This run uses the ASAP7 PDK with modified .lib files. The gates' delay, capacitance and power values were changed, so the results differ from those of the original ASAP7. The other PDK files (.lef, .gds, wire RC) are unchanged.

### src/rtl/conv_window_sequencer_if.sv
`default_nettype none
// ============================================================================
//  Module      : conv_window_sequencer_if
//  Description : Request/status bundle between the AHB slave front end and
//                the 3x3 convolver window sequencer.
//  Revision    : 1.0 - initial release
// ============================================================================
interface conv_window_sequencer_if #(
  parameter int IMG_WIDTH  = 16,
  parameter int FIFO_DEPTH = 8
);
  localparam int CW = $clog2(IMG_WIDTH + 1);
  localparam int FW = $clog2(FIFO_DEPTH + 1);

  // Requests and datapath status toward the sequencer
  logic          sample_load_en;
  logic          new_row;
  logic          coeff_load_en;
  logic [FW-1:0] fifo_count;
  logic          result_ready;

  // Control and status from the sequencer
  logic          modwait;
  logic          sample_shift;
  logic          convolve_en;
  logic          coeff_ld;
  logic [1:0]    coeff_sel;
  logic          fifo_wenable;
  logic [CW-1:0] col_idx;
  logic          err;

  // Requester side (AHB slave front end)
  modport master (
    output sample_load_en, new_row, coeff_load_en, fifo_count, result_ready,
    input  modwait, sample_shift, convolve_en, coeff_ld, coeff_sel,
           fifo_wenable, col_idx, err
  );

  // Sequencer side
  modport slave (
    input  sample_load_en, new_row, coeff_load_en, fifo_count, result_ready,
    output modwait, sample_shift, convolve_en, coeff_ld, coeff_sel,
           fifo_wenable, col_idx, err
  );
endinterface
`default_nettype wire

### src/rtl/conv_window_sequencer.sv
`default_nettype none
// ============================================================================
//  Module      : conv_window_sequencer
//  Description : Sequences coefficient loads, sample column shifts and
//                convolution issue for the 3x3 convolver. Tracks results in
//                flight so issue never outruns result FIFO space.
//  Revision    : 1.0 - initial release
// ============================================================================
module conv_window_sequencer #(
  parameter int IMG_WIDTH  = 16,
  parameter int FIFO_DEPTH = 8
) (
  input  logic                    clk,
  input  logic                    n_rst,
  conv_window_sequencer_if.slave  bus
);
  localparam int CW = $clog2(IMG_WIDTH + 1);
  localparam int FW = $clog2(FIFO_DEPTH + 1);

  localparam logic [CW-1:0] COL_MAX  = CW'(IMG_WIDTH);
  localparam logic [CW-1:0] COL_WIN  = CW'(3);
  localparam logic [FW:0]   CREDITS  = (FW + 1)'(FIFO_DEPTH);

  typedef enum logic [1:0] {
    S_IDLE   = 2'd0,
    S_LDCOEF = 2'd1,
    S_SHIFT  = 2'd2,
    S_ISSUE  = 2'd3
  } state_t;

  state_t        state_q, state_d;
  logic [CW-1:0] col_idx_q, col_idx_d;
  logic [1:0]    coeff_sel_q, coeff_sel_d;
  logic [FW-1:0] inflight_q, inflight_d;
  logic          modwait_q, modwait_d;
  logic          sample_shift_q, sample_shift_d;
  logic          coeff_ld_q, coeff_ld_d;
  logic          convolve_en_q, convolve_en_d;
  logic          err_q, err_d;

  logic          req;
  logic          inflight_nz;
  logic          fifo_wr;
  logic [FW:0]   committed;
  logic          has_credit;

  assign req         = bus.sample_load_en | bus.coeff_load_en;
  assign inflight_nz = (inflight_q != '0);
  assign fifo_wr     = bus.result_ready & inflight_nz;
  // Credit counts both stored results and those still inside the tree.
  assign committed   = {1'b0, bus.fifo_count} + {1'b0, inflight_q};
  assign has_credit  = (committed < CREDITS);

  // Next-state, column/coefficient bookkeeping and next registered outputs.
  // convolve_en is decided at the edge so it is a clean flop output; a stall
  // that clears therefore shows convolve_en on the cycle after credit frees.
  always_comb begin
    state_d       = state_q;
    col_idx_d     = col_idx_q;
    coeff_sel_d   = coeff_sel_q;
    convolve_en_d = 1'b0;
    err_d         = bus.result_ready & ~inflight_nz;

    case (state_q)
      S_IDLE: begin
        if (bus.coeff_load_en) begin
          state_d = S_LDCOEF;
          if (bus.sample_load_en) err_d = 1'b1;
        end else if (bus.sample_load_en) begin
          if (bus.new_row) begin
            col_idx_d = CW'(1);
            state_d   = S_SHIFT;
          end else if (col_idx_q == COL_MAX) begin
            err_d = 1'b1;
          end else begin
            col_idx_d = col_idx_q + CW'(1);
            state_d   = S_SHIFT;
          end
        end
      end
      S_LDCOEF: begin
        coeff_sel_d = (coeff_sel_q == 2'd2) ? 2'd0 : coeff_sel_q + 2'd1;
        state_d     = S_IDLE;
      end
      S_SHIFT: begin
        if (col_idx_q >= COL_WIN) begin
          state_d       = S_ISSUE;
          convolve_en_d = has_credit;
        end else begin
          state_d = S_IDLE;
        end
      end
      S_ISSUE: begin
        if (convolve_en_q) state_d = S_IDLE;
        else               convolve_en_d = has_credit;
      end
      default: state_d = S_IDLE;
    endcase

    if ((state_q != S_IDLE) && req) err_d = 1'b1;

    modwait_d      = (state_d != S_IDLE);
    sample_shift_d = (state_d == S_SHIFT);
    coeff_ld_d     = (state_d == S_LDCOEF);

    // Issue and retire in the same cycle cancel out.
    inflight_d = inflight_q + FW'(convolve_en_q) - FW'(fifo_wr);
  end

  // State, counters and registered outputs.
  always_ff @(posedge clk or negedge n_rst) begin
    if (!n_rst) begin
      state_q        <= S_IDLE;
      col_idx_q      <= '0;
      coeff_sel_q    <= 2'd0;
      inflight_q     <= '0;
      modwait_q      <= 1'b0;
      sample_shift_q <= 1'b0;
      coeff_ld_q     <= 1'b0;
      convolve_en_q  <= 1'b0;
      err_q          <= 1'b0;
    end else begin
      state_q        <= state_d;
      col_idx_q      <= col_idx_d;
      coeff_sel_q    <= coeff_sel_d;
      inflight_q     <= inflight_d;
      modwait_q      <= modwait_d;
      sample_shift_q <= sample_shift_d;
      coeff_ld_q     <= coeff_ld_d;
      convolve_en_q  <= convolve_en_d;
      err_q          <= err_d;
    end
  end

  assign bus.modwait      = modwait_q;
  assign bus.sample_shift = sample_shift_q;
  assign bus.convolve_en  = convolve_en_q;
  assign bus.coeff_ld     = coeff_ld_q;
  assign bus.coeff_sel    = coeff_sel_q;
  assign bus.fifo_wenable = fifo_wr;
  assign bus.col_idx      = col_idx_q;
  assign bus.err          = err_q;
endmodule
`default_nettype wire

### src/flat_wrapper.sv
// flat-port wrapper written by rule: the top's interface ports become plain ports
module conv_window_sequencer_flat 
#(
  parameter int IMG_WIDTH  = 16,
  parameter int FIFO_DEPTH = 8
)
  (clk, n_rst, bus_sample_load_en, bus_new_row, bus_coeff_load_en, bus_fifo_count, bus_result_ready, bus_modwait, bus_sample_shift, bus_convolve_en, bus_coeff_ld, bus_coeff_sel, bus_fifo_wenable, bus_col_idx, bus_err);
  conv_window_sequencer_if #(.IMG_WIDTH(IMG_WIDTH), .FIFO_DEPTH(FIFO_DEPTH)) bus_i ();
  input  logic clk;
  input  logic n_rst;
  input wire logic [$bits(bus_i.sample_load_en)-1:0] bus_sample_load_en;
  input wire logic [$bits(bus_i.new_row)-1:0] bus_new_row;
  input wire logic [$bits(bus_i.coeff_load_en)-1:0] bus_coeff_load_en;
  input wire logic [$bits(bus_i.fifo_count)-1:0] bus_fifo_count;
  input wire logic [$bits(bus_i.result_ready)-1:0] bus_result_ready;
  output wire logic [$bits(bus_i.modwait)-1:0] bus_modwait;
  output wire logic [$bits(bus_i.sample_shift)-1:0] bus_sample_shift;
  output wire logic [$bits(bus_i.convolve_en)-1:0] bus_convolve_en;
  output wire logic [$bits(bus_i.coeff_ld)-1:0] bus_coeff_ld;
  output wire logic [$bits(bus_i.coeff_sel)-1:0] bus_coeff_sel;
  output wire logic [$bits(bus_i.fifo_wenable)-1:0] bus_fifo_wenable;
  output wire logic [$bits(bus_i.col_idx)-1:0] bus_col_idx;
  output wire logic [$bits(bus_i.err)-1:0] bus_err;
  assign bus_i.sample_load_en = bus_sample_load_en;
  assign bus_i.new_row = bus_new_row;
  assign bus_i.coeff_load_en = bus_coeff_load_en;
  assign bus_i.fifo_count = bus_fifo_count;
  assign bus_i.result_ready = bus_result_ready;
  assign bus_modwait = bus_i.modwait;
  assign bus_sample_shift = bus_i.sample_shift;
  assign bus_convolve_en = bus_i.convolve_en;
  assign bus_coeff_ld = bus_i.coeff_ld;
  assign bus_coeff_sel = bus_i.coeff_sel;
  assign bus_fifo_wenable = bus_i.fifo_wenable;
  assign bus_col_idx = bus_i.col_idx;
  assign bus_err = bus_i.err;
  conv_window_sequencer #(.IMG_WIDTH(IMG_WIDTH), .FIFO_DEPTH(FIFO_DEPTH)) u_core (.clk(clk), .n_rst(n_rst), .bus(bus_i));
endmodule
### config.mk
export PLATFORM = asap7
export DESIGN_NAME = conv_window_sequencer_flat
export DESIGN_NICKNAME = d
export VERILOG_FILES = /design/src/rtl/conv_window_sequencer_if.sv /design/src/rtl/conv_window_sequencer.sv /design/src/flat_wrapper.sv
export SDC_FILE = /design/constraint.sdc
export NUM_CORES = 1
export LEC_CHECK = 0
export BC_NLDM_LIB_FILES = /design/modified/asap7sc7p5t_AO_RVT_FF_nldm_211120.lib /design/modified/asap7sc7p5t_INVBUF_RVT_FF_nldm_220122.lib /design/modified/asap7sc7p5t_OA_RVT_FF_nldm_211120.lib /design/modified/asap7sc7p5t_SIMPLE_RVT_FF_nldm_211120.lib /design/modified/asap7sc7p5t_SEQ_RVT_FF_nldm_220123.lib
export BUFFER_PORTS_ARGS = -buffer_cell BUFx2_ASAP7_75t_R
export CORE_UTILIZATION = 44
export CORNER = BC
export CTS_CLUSTER_SIZE = 24
export DETAILED_ROUTE_END_ITERATION = 10
export PLACE_DENSITY_LB_ADDON = 0.08
export SLEW_MARGIN = 20
export SYNTH_ARGS = -nofsm -noshare
export SYNTH_HDL_FRONTEND = slang
export SYNTH_SLANG_ARGS = --single-unit
### constraint.sdc
# times in ps, capacitances in fF
create_clock -name clk -period 140 [get_ports clk]
set_input_delay 14 -clock clk [delete_from_list [all_inputs] [get_ports clk]]
set_output_delay 14 -clock clk [all_outputs]
set_load 5 [all_outputs]
### asap7_excerpts/config.mk
# From asap7/config.mk (excerpt)
# A value set with ?= is a default, which the design's own settings replace.
export DONT_USE_CELLS          = *x1p*_ASAP7* *xp*_ASAP7*
export DONT_USE_CELLS          += SDF* ICG*
export PLACE_DENSITY ?= 0.60
export MIN_ROUTING_LAYER       ?= M2
export MIN_CLK_ROUTING_LAYER   ?= M4
export MAX_ROUTING_LAYER       ?= M7
### asap7_excerpts/tech.lef
# From asap7/lef/asap7_tech_1x_201209.lef (excerpt)
LAYER M2
  TYPE ROUTING ;
  DIRECTION HORIZONTAL ;
  WIDTH 0.018 ;
  PITCH 0.045 0.036 ;
END M2
LAYER M3
  TYPE ROUTING ;
  DIRECTION VERTICAL ;
  PITCH 0.036 ;
  WIDTH 0.018 ;
END M3
LAYER M4
  TYPE ROUTING ;
  DIRECTION HORIZONTAL ;
  PITCH 0.048 ;
  WIDTH 0.024 ;
END M4
LAYER M5
  TYPE ROUTING ;
  DIRECTION VERTICAL ;
  PITCH 0.048 ;
  WIDTH 0.024 ;
END M5
LAYER M6
  TYPE ROUTING ;
  DIRECTION HORIZONTAL ;
  PITCH 0.064 ;
  WIDTH 0.032 ;
END M6
LAYER M7
  TYPE ROUTING ;
  DIRECTION VERTICAL ;
  PITCH 0.064 ;
  WIDTH 0.032 ;
  TYPE ROUTING ;
  DIRECTION VERTICAL ;
END M7
# From asap7/lef/asap7sc7p5t_28_R_1x_220121a.lef (excerpt)
SITE asap7sc7p5t
  CLASS CORE ;
  SIZE 0.054 BY 0.270 ;
END asap7sc7p5t
### asap7_excerpts/setRC.tcl
# From asap7/setRC.tcl (excerpt)
# Resistance in kohm and capacitance in fF, per um of wire. Final timing uses extracted values instead.
set_layer_rc -layer M2 -resistance 4.62311E-02 -capacitance 1.84542E-01
set_layer_rc -layer M3 -resistance 3.63251E-02 -capacitance 1.53955E-01
set_layer_rc -layer M4 -resistance 2.03083E-02 -capacitance 1.89434E-01
set_layer_rc -layer M5 -resistance 1.93005E-02 -capacitance 1.71593E-01
set_layer_rc -layer M6 -resistance 1.18619E-02 -capacitance 1.76146E-01
set_layer_rc -layer M7 -resistance 1.25311E-02 -capacitance 1.47030E-01
set_wire_rc -signal -resistance 3.23151E-02 -capacitance 1.73323E-01
set_wire_rc -clock -resistance 5.13971E-02 -capacitance 1.44549E-01
### asap7_excerpts/modified/cells.lib
/* modified .lib: these are not the original PDK's values */
/* An excerpt, not the whole library; the values are the modified ones that the flow read. It holds,
   for a selection of cell families, the type with the most total area after synthesis. Some cells
   of the worst setup path after synthesis are included. Some of that path's arcs have their delay
   table, with only the index points near the path's slews and loads. Of an arc's conditions, only
   those that set its delay on the path are kept. Further tables are examples, with their first few
   index points only. All files have the units and conditions of the first. Everything else is left
   out. */
/* /design/modified/asap7sc7p5t_AO_RVT_FF_nldm_211120.lib (modified) */
library (asap7sc7p5t_AO_RVT_FF_nldm_211120) {
  delay_model : table_lookup;
  capacitive_load_unit (1,ff);
  leakage_power_unit : "1pW";
  time_unit : "1ps";
  voltage_unit : "1V";
  input_threshold_pct_fall : 50;
  input_threshold_pct_rise : 50;
  nom_voltage : 0.77;
  output_threshold_pct_fall : 50;
  output_threshold_pct_rise : 50;
  slew_lower_threshold_pct_fall : 10;
  slew_lower_threshold_pct_rise : 10;
  slew_upper_threshold_pct_fall : 90;
  slew_upper_threshold_pct_rise : 90;
  lu_table_template (delay_template_7x7_x1) {
    variable_1 : input_net_transition;
    variable_2 : total_output_net_capacitance;
  }
  cell (AO21x1_ASAP7_75t_R) {
    area : 0.08748;
    leakage_power () {
      value : 119.742;
    }
    pin (Y) {
      direction : output;
      function : "(A1 * A2) + (B)";
      max_capacitance : 46.08;
      timing () {
        related_pin : "A1";
        timing_sense : positive_unate;
        timing_type : combinational;
        cell_rise (delay_template_7x7_x1) {
          index_1 ("5, 10, 20");
          index_2 ("0.72, 1.44, 2.88");
          values ( \
            "9.59829, 11.369, 14.5405", \
            "10.2817, 12.0553, 15.2226", \
            "11.4133, 13.2193, 16.4203" \
          );
        }
      }
    }
    pin (A1) {
      direction : input;
      capacitance : 0.520807;
    }
    pin (A2) {
      direction : input;
      capacitance : 0.532705;
    }
    pin (B) {
      direction : input;
      capacitance : 0.532949;
    }
  }
}
/* /design/modified/asap7sc7p5t_INVBUF_RVT_FF_nldm_220122.lib (modified) */
library (asap7sc7p5t_INVBUF_RVT_FF_nldm_211120) {
  lu_table_template (delay_template_7x7_x1) {
    variable_1 : input_net_transition;
    variable_2 : total_output_net_capacitance;
  }
  power_lut_template (power_template_7x7_x1) {
    variable_1 : input_transition_time;
    variable_2 : total_output_net_capacitance;
  }
  cell (BUFx3_ASAP7_75t_R) {
    area : 0.08748;
    leakage_power () {
      value : 234.837;
    }
    pin (Y) {
      direction : output;
      function : "A";
      max_capacitance : 92.16;
      timing () {
        related_pin : "A";
        timing_sense : positive_unate;
        timing_type : combinational;
        cell_rise (delay_template_7x7_x1) {
          index_1 ("5, 10");
          index_2 ("1.44, 2.88");
          values ( \
            "11.0191, 12.6072", \
            "12.4714, 14.0387" \
          );
        }
      }
    }
    pin (A) {
      direction : input;
      capacitance : 0.693513;
    }
  }
  cell (INVx1_ASAP7_75t_R) {
    area : 0.04374;
    leakage_power () {
      value : 61.9708;
    }
    pin (Y) {
      direction : output;
      function : "!A";
      max_capacitance : 46.08;
      timing () {
        related_pin : "A";
        timing_sense : negative_unate;
        timing_type : combinational;
        cell_fall (delay_template_7x7_x1) {
          index_1 ("5, 10, 20");
          index_2 ("0.72, 1.44");
          values ( \
            "5.20985, 7.08046", \
            "6.56058, 8.80975", \
            "8.25995, 11.2778" \
          );
        }
      }
      internal_power () {
        related_pin : "A";
        rise_power (power_template_7x7_x1) {
          index_1 ("5, 10");
          index_2 ("0.72, 1.44, 2.88");
          values ( \
            "0.173287, 0.178469, 0.182722", \
            "0.166845, 0.169964, 0.173121" \
          );
        }
      }
    }
    pin (A) {
      direction : input;
      capacitance : 0.635856;
    }
  }
}
/* /design/modified/asap7sc7p5t_OA_RVT_FF_nldm_211120.lib (modified) */
library (asap7sc7p5t_OA_RVT_FF_nldm_211120) {
  lu_table_template (delay_template_7x7_x1) {
    variable_1 : input_net_transition;
    variable_2 : total_output_net_capacitance;
  }
  cell (OA21x2_ASAP7_75t_R) {
    area : 0.10206;
    leakage_power () {
      value : 275.856;
    }
    pin (Y) {
      direction : output;
      function : "(A1 * B) + (A2 * B)";
      max_capacitance : 92.16;
      timing () {
        related_pin : "A1";
        timing_sense : positive_unate;
        timing_type : combinational;
        cell_rise (delay_template_7x7_x1) {
          index_1 ("5, 10, 20");
          index_2 ("1.44, 2.88");
          values ( \
            "15.9379, 18.5166", \
            "17.4271, 20.0065", \
            "20.2824, 22.8352" \
          );
        }
      }
    }
    pin (A1) {
      direction : input;
      capacitance : 0.667826;
    }
    pin (A2) {
      direction : input;
      capacitance : 0.700369;
    }
    pin (B) {
      direction : input;
      capacitance : 0.687227;
    }
  }
}
/* /design/modified/asap7sc7p5t_SIMPLE_RVT_FF_nldm_211120.lib (modified) */
library (asap7sc7p5t_SIMPLE_RVT_FF_nldm_250407) {
  lu_table_template (delay_template_7x7) {
    variable_1 : input_net_transition;
    variable_2 : total_output_net_capacitance;
  }
  power_lut_template (power_template_7x7) {
    variable_1 : input_transition_time;
    variable_2 : total_output_net_capacitance;
  }
  cell (AND3x1_ASAP7_75t_R) {
    area : 0.08748;
    pin (Y) {
      direction : output;
      function : "(A * B * C)";
      max_capacitance : 46.08;
      timing () {
        related_pin : "C";
        timing_sense : positive_unate;
        timing_type : combinational;
        cell_fall (delay_template_7x7) {
          index_1 ("5, 10, 20");
          index_2 ("0.72, 1.44, 2.88, 5.76");
          values ( \
            "7.99505, 9.36257, 11.834, 16.5706", \
            "9.17189, 10.5376, 13.0142, 17.7524", \
            "11.1822, 12.5705, 15.0692, 19.8098" \
          );
        }
      }
    }
    pin (A) {
      direction : input;
      capacitance : 0.666388;
    }
    pin (B) {
      direction : input;
      capacitance : 0.624696;
    }
    pin (C) {
      direction : input;
      capacitance : 0.658325;
    }
  }
  cell (AND4x1_ASAP7_75t_R) {
    area : 0.10206;
    cell_leakage_power : 98.5754;
    leakage_power () {
      value : 98.5754;
    }
    pin (Y) {
      direction : output;
      function : "(A * B * C * D)";
      max_capacitance : 46.08;
      timing () {
        related_pin : "C";
        timing_sense : positive_unate;
        timing_type : combinational;
        cell_rise (delay_template_7x7) {
          index_1 ("10, 20, 40");
          index_2 ("0.72, 1.44, 2.88");
          values ( \
            "15.3859, 17.4076, 20.791", \
            "16.3915, 18.408, 21.789", \
            "17.9305, 20.0117, 23.4683" \
          );
        }
      }
    }
    pin (A) {
      direction : input;
      capacitance : 0.670742;
    }
    pin (B) {
      direction : input;
      capacitance : 0.626136;
    }
    pin (C) {
      direction : input;
      capacitance : 0.624353;
    }
    pin (D) {
      direction : input;
      capacitance : 0.642657;
    }
  }
  cell (FAx1_ASAP7_75t_R) {
    area : 0.20412;
    cell_leakage_power : 219.599;
    leakage_power () {
      value : 219.599;
    }
    pin (CON) {
      direction : output;
      function : "(!A * !B) + (!A * !CI) + (!B * !CI)";
      max_capacitance : 46.08;
      timing () {
        related_pin : "B";
        timing_sense : negative_unate;
        timing_type : combinational;
        when : "(!A * CI)";
        cell_rise (delay_template_7x7) {
          index_1 ("5, 10, 20");
          index_2 ("0.72, 1.44");
          values ( \
            "11.2319, 14.1136", \
            "12.2361, 15.1555", \
            "14.4487, 17.3675" \
          );
        }
      }
    }
    pin (SN) {
      direction : output;
      function : "(A * B * !CI) + (A * !B * CI) + (!A * B * CI) + (!A * !B * !CI)";
      max_capacitance : 46.08;
    }
    pin (A) {
      direction : input;
      capacitance : 1.77765;
    }
    pin (B) {
      direction : input;
      capacitance : 1.95052;
    }
    pin (CI) {
      direction : input;
      capacitance : 1.43662;
    }
  }
  cell (NAND2x1_ASAP7_75t_R) {
    area : 0.08748;
    cell_leakage_power : 192.78;
    leakage_power () {
      value : 192.78;
    }
    pin (Y) {
      direction : output;
      function : "(!A) + (!B)";
      max_capacitance : 46.08;
      timing () {
        related_pin : "A";
        timing_sense : negative_unate;
        timing_type : combinational;
        cell_rise (delay_template_7x7) {
          index_1 ("5, 10, 20");
          index_2 ("0.72, 1.44, 2.88");
          values ( \
            "6.97945, 8.78148, 12.2844", \
            "8.45458, 10.2674, 13.7941", \
            "11.0649, 13.2218, 16.8876" \
          );
        }
      }
    }
    pin (A) {
      direction : input;
      capacitance : 0.841604;
    }
    pin (B) {
      direction : input;
      capacitance : 0.842829;
    }
  }
  cell (NOR2x1_ASAP7_75t_R) {
    area : 0.08748;
    cell_leakage_power : 59.176;
    leakage_power () {
      value : 59.176;
    }
    pin (Y) {
      direction : output;
      function : "(!A * !B)";
      max_capacitance : 46.08;
      timing () {
        related_pin : "A";
        timing_sense : negative_unate;
        timing_type : combinational;
        cell_rise (delay_template_7x7) {
          index_1 ("5, 10, 20");
          index_2 ("0.72, 1.44, 2.88");
          values ( \
            "7.75681, 9.91643, 14.1404", \
            "9.1501, 11.3786, 15.6237", \
            "10.9451, 13.6021, 18.3191" \
          );
        }
      }
    }
    pin (A) {
      direction : input;
      capacitance : 0.904235;
    }
    pin (B) {
      direction : input;
      capacitance : 0.916478;
    }
  }
  cell (OR4x1_ASAP7_75t_R) {
    area : 0.10206;
    cell_leakage_power : 124.971;
    leakage_power () {
      value : 124.971;
    }
    pin (Y) {
      direction : output;
      function : "(A) + (B) + (C) + (D)";
      max_capacitance : 46.08;
      timing () {
        related_pin : "A";
        timing_sense : positive_unate;
        timing_type : combinational;
        cell_rise (delay_template_7x7) {
          index_1 ("5, 10");
          index_2 ("0.72, 1.44, 2.88");
          values ( \
            "7.65252, 9.23256, 12.1958", \
            "8.74593, 10.3279, 13.2998" \
          );
        }
      }
    }
    pin (A) {
      direction : input;
      capacitance : 0.7489;
    }
    pin (B) {
      direction : input;
      capacitance : 0.699555;
    }
    pin (C) {
      direction : input;
      capacitance : 0.698061;
    }
    pin (D) {
      direction : input;
      capacitance : 0.718705;
    }
  }
  cell (TIEHIx1_ASAP7_75t_R) {
    area : 0.04374;
    cell_leakage_power : 1.21078;
    leakage_power () {
      value : 1.21078;
    }
    pin (H) {
      direction : output;
      function : "1";
    }
  }
  cell (XNOR2x2_ASAP7_75t_R) {
    area : 0.16038;
    cell_leakage_power : 231.548;
    leakage_power () {
      value : 231.548;
    }
    pin (Y) {
      direction : output;
      function : "(A * B) + (!A * !B)";
      max_capacitance : 92.16;
      timing () {
        related_pin : "B";
        timing_sense : non_unate;
        timing_type : combinational;
        cell_rise (delay_template_7x7) {
          index_1 ("5, 10, 20");
          index_2 ("1.44, 2.88");
          values ( \
            "17.2383, 19.1705", \
            "18.4858, 20.412", \
            "20.725, 22.6499" \
          );
        }
      }
      internal_power () {
        related_pin : "B";
        rise_power (power_template_7x7) {
          index_1 ("5, 10, 20");
          index_2 ("1.44, 2.88");
          values ( \
            "1.37095, 1.39258", \
            "1.35785, 1.37819", \
            "1.34991, 1.37066" \
          );
        }
      }
    }
    pin (A) {
      direction : input;
      capacitance : 0.898259;
    }
    pin (B) {
      direction : input;
      capacitance : 0.841902;
    }
  }
}
/* /design/modified/asap7sc7p5t_SEQ_RVT_FF_nldm_220123.lib (modified) */
library (asap7sc7p5t_SEQ_RVT_FF_nldm_220123) {
  lu_table_template (delay_template_7x7) {
    variable_1 : input_net_transition;
    variable_2 : total_output_net_capacitance;
  }
  power_lut_template (passive_power_template_7x1) {
    variable_1 : input_transition_time;
  }
  cell (DFFASRHQNx1_ASAP7_75t_R) {
    area : 0.37908;
    leakage_power () {
      value : 287.913;
    }
    pin (QN) {
      direction : output;
      function : "IQN";
      max_capacitance : 46.08;
      timing () {
        related_pin : "CLK";
        timing_sense : non_unate;
        timing_type : rising_edge;
        cell_rise (delay_template_7x7) {
          index_1 ("5, 10");
          index_2 ("2.88, 5.76");
          values ( \
            "48.1576, 58.2227", \
            "49.7467, 59.8098" \
          );
        }
      }
    }
    pin (CLK) {
      direction : input;
      capacitance : 0.442774;
      internal_power () {
        when : "(!D * !RESETN * !SETN * !QN)";
        rise_power (passive_power_template_7x1) {
          index_1 ("5, 10");
          values ( \
            "0.331155, 0.326363" \
          );
        }
      }
    }
    pin (D) {
      direction : input;
      capacitance : 0.548618;
    }
    pin (RESETN) {
      direction : input;
      capacitance : 0.70656;
    }
    pin (SETN) {
      direction : input;
      capacitance : 1.02472;
    }
    ff (IQN,IQNN) {
      clear : "!SETN";
      clocked_on : "CLK";
      next_state : "!D";
      preset : "!RESETN";
    }
  }
}
Results with the modified .lib:
Cells and area after synthesis, for the excerpt's cell types
Cells by type: DFFASRHQNx1 (number 18, total area 6.823 µm²); INVx1 (number 21, total area 0.919 µm²); XNOR2x2 (number 5, total area 0.802 µm²); NAND2x1 (number 8, total area 0.700 µm²); AO21x1 (number 7, total area 0.612 µm²); OR4x1 (number 6, total area 0.612 µm²); AND4x1 (number 5, total area 0.510 µm²); AND3x1 (number 5, total area 0.437 µm²); OA21x2 (number 3, total area 0.306 µm²); FAx1 (number 1, total area 0.204 µm²); BUFx3 (number 2, total area 0.175 µm²); NOR2x1 (number 2, total area 0.175 µm²); TIEHIx1 (number 1, total area 0.044 µm²); other types (15) (number 25, total area 2.931 µm²); all cells (number 109, total area 15.251 µm²).

Slew, load and delay along the worst setup path after synthesis
No wires, ideal clock.

Kind: reg-to-reg. Launch clock arrival: 0.0 ps.

Arc by arc: DFFASRHQNx1 (arc CLK to QN, transitions rise to rise, input transition 0.0 ps, fanout 5, load 4.12 fF, cell delay 50.9 ps); AND4x1 (arc C to Y, transitions rise to rise, input transition 35.9 ps, fanout 2, load 1.01 fF, cell delay 18.4 ps); INVx1 (arc A to Y, transitions rise to fall, input transition 8.8 ps, fanout 2, load 1.23 fF, cell delay 7.8 ps); AND3x1 (arc C to Y, transitions fall to fall, input transition 9.4 ps, fanout 1, load 1.95 fF, cell delay 11.3 ps); FAx1 (arc B to CON, transitions fall to rise, input transition 8.7 ps, fanout 1, load 0.84 fF, cell delay 12.5 ps); XNOR2x2 (arc B to Y, transitions rise to fall, input transition 20.7 ps, fanout 1, load 0.76 fF, cell delay 22.6 ps); XNOR2x2 (arc B to Y, transitions fall to rise, input transition 6.2 ps, fanout 1, load 0.55 fF, cell delay 16.3 ps).

Arrival time: 139.8 ps. Data required time: 124.8 ps. Slack: -14.9 ps.

Results with the modified .lib:
==> out/metrics.csv <==
stage,metric,value,unit
outcome,status,finished with violations,
outcome,failed_checks,setup timing,
setup_path,critPathLaunchType,register,
clock_network,cts_max_path_buffers,2,
pwr,switchingPower,0.540,mW
detailed_routing,drt_pass1_iterations,3,
grt,grt_pass1_vias,1255,
place,dp.cells,207,
timing,setup_viol,8,
final_layout,final_common_cell,BUFx3,
pwr,sw_frac_of_total,34.9,%
setup_path,crit_fanout,3,
floorplanning,ios,23,
detailed_routing,drt_iter0_drc,26,
floorplanning,die_x,7.89,µm
place,place_congestion,0.476,
detailed_routing,drc_errors,0,
pwr,seqPwrFrac,22.6,%
flow_run,cap_violations,0,
place,place_ws,-8.21,ps
timing,min_period,146,ps
timing,finClkSkew,2.05,ps
pwr,pwr-share-comb,71.5,%
clock_network,clk_pin_slew_worst_paths,19,ps
clock_network,htreeDepth,1,
grt,grt_pass1_wl,529,µm
clock_network,cts_sinks,18,
yosys,synth_area_per_cell,0.140,µm²
yosys,ys_ff_latch,18,
yosys,synth_cell_types,28,
final_layout,antennaDiodeCount,0,
final_layout,final_cell_mix,"BUFx3, BUFx2, DFFASRHQNx1, TIEHIx1, INVx1",
floorplanning,dieArea,62.2,µm²
detailed_routing,routed_wl,316,µm
floorplanning,rows,21,
grt,grt.total_usage,6.82,%
pwr,ir_worst_vdd,30.8,mV
yosys,ys.warnings.count,1,
yosys,seq_area_frac_synth,44.7,%
floorplanning,initial_core_util,46.1,%
grt,grt-ovfl-total,0,
final_layout,multiInputGateArea,7.23,µm²
floorplanning,fp.dieH,7.89,µm
setup_path,cp.required,159,ps
final_layout,postLayoutCellArea,23.4,µm²
final_layout,final_nets,200,
pwr,p_per_area,66200,nW/µm²
final_layout,fill_cells,182,
clock_network,cts_tree,built,
timing,fmax,6830,MHz
setup_path,critical_path_class,reg2reg,
timing,drv_slew,0,
timing,max_slew_margin,84.0,%
setup_path,cp-end-kind,register,
final_layout,syn_to_final_growth,53.3,%
detailed_routing,wire_per_inst,1.38,µm
pwr,intPower,1.01,mW
clock_network,numCtsBuffers,3,
setup_path,reg2reg_slack,-6,ps
place,io_buffers,22,
place,hpwl,232,µm
final_layout,seqCellArea,6.82,µm²
final_layout,fin_cells,229,
pwr,clock_power_share,5.8,%
timing,rsz0062_at_grt,yes,
timing,finalCritPeriodShare,105,%
worst_hold_path,hold_path.class,in2reg,
floorplanning,core_area,33.1,µm²
setup_path,crit_arrival,166,ps
timing,setup_ws,-6.43,ps
timing,fin_hold_ws,2.17,ps
grt,grt_max_degree,19,
detailed_routing,num_vias,1256,
place,place_area,20.5,µm²
timing,hold_violations,0,
detailed_routing,via_per_inst,5.48,
clock_network,clkLatencyLatePin,30,ps
final_layout,drive_gt1_share,48.1,%
timing,worst_pin_slew,51.2,ps
yosys,netlist_area,15.3,µm²
clock_network,clockRootBuffer,BUFx2,
pwr,p_leak,24.4,nW
yosys,synthCells,109,
detailed_routing,detail-route-antenna-nets,0,
[path summary, 6_finish.rpt]
check,start,to,depth (start not counted)
max,u_core.inflight_q[0],u_core.inflight_q[2],6
min,bus_new_row,u_core.bus.col_idx[1],3
max reg2reg,u_core.inflight_q[0],u_core.inflight_q[2],6
min reg2reg,u_core.bus.coeff_sel[1],u_core.bus.coeff_sel[1],2
max in group asynchronous,n_rst,u_core.bus.modwait,3
min in group asynchronous,n_rst,u_core.bus.col_idx[3],3
[worst max-delay path, stage by stage (launching register included)]
cell and delay [ps]:
DFFASRHQNx1 49, AND4x1 19, INVx2 6, AND3x1 9, FAx1 11, XNOR2x2 23
XNOR2x2 16
[stage by stage]
stage	TNS (ps)	power [mW]	util, %
after floorplan	-21.5	0.931	-
after global placement	-13.8	1.24	62.0
after detailed placement	-16.9	1.25	62.0
after CTS	-24.0	1.49	69.0
after global routing	-65.8	1.59	70.7
final	-25.8	1.55	70.7
[area by class of cell]
| class | count | share of cell area (%) |
|---|---|---|
| clock buffers | 3 | 0.935 |
| inverters | 23 | 5.36 |
| multi-input cells | 64 | 30.9 |
| flip-flops and latches | 18 | 29.2 |
| well taps | 42 | 5.24 |
| tie cells | 18 | 3.37 |
| repair buffers | 61 | 25.0 |
[registers in the layout, summed over array words and instances (netlist names)]
register,flops
u_core.bus.coeff_sel,2
u_core.bus.col_idx,5
u_core.bus.convolve_en,1
u_core.bus.err,1
u_core.state_q,2
u_core.bus.modwait,1
u_core.inflight_q,4
u_core.bus.coeff_ld,1
u_core.bus.sample_shift,1
[power groups by stage]
stage	registers (mW)	logic [mW]	clock network [mW]
detailed placement	0.359	0.892	0
floorplan	0.365	0.566	0
finish	0.351	1.11	0.0905
CTS	0.351	1.05	0.0930
global placement	0.357	0.888	0
global route	0.355	1.14	0.0986
[synth_stat cells]
cell / count / area (µm²)
NAND2x1: 8 / 0.700
AND5x1: 1 / 0.117
INVx6: 1 / 0.117
AND3x1: 5 / 0.437
OR5x1: 1 / 0.117
TIEHIx1: 1 / 0.0437
AO21x1: 7 / 0.612
NOR2x1: 2 / 0.175
AND2x2: 3 / 0.262
OAI21x1: 2 / 0.233
OR2x2: 2 / 0.175
OAI22x1: 2 / 0.292
AOI22x1: 1 / 0.146
FAx1: 1 / 0.204
DFFASRHQNx1: 18 / 6.82
AND4x1: 5 / 0.510
AO31x2: 1 / 0.233
BUFx3: 2 / 0.175
BUFx6f: 1 / 0.146
AO22x1: 1 / 0.131
OA21x2: 3 / 0.306
OR4x1: 6 / 0.612
INVx1: 21 / 0.919
XNOR2x2: 5 / 0.802
OR3x1: 5 / 0.437
OA211x2: 2 / 0.233
AOI221x1: 1 / 0.204
INVx4: 1 / 0.0875
[cell families after synthesis]
family / after synthesis / share of synthesized area [%]
simple gates: 38 / 23.2
buf+inv: 26 / 9.46
compound gates: 20 / 15.7
flops: 18 / 44.7
xor+xnor: 5 / 5.26
fa+ha+maj: 1 / 1.34
other cells: 1 / 0.287
[metal layers]
layer | GRT usage (%) | wire [µm]
M2 | 14.5 | 125
M7 | 0 | 0
M5 | 2.81 | 16
M3 | 14.0 | 153
M4 | 2.15 | 21
M6 | 0 | 0
[repair_timing]
action	4_1_cts	5_1_grt
pin swaps	8	5
hold endpoints to repair	21	0
setup buffers	10	3
setup endpoints to repair	11	14
gates cloned	0	0
gates resized for setup	26	8
hold buffers	6	0
No activity file was read; power rests on OpenSTA's default activity.
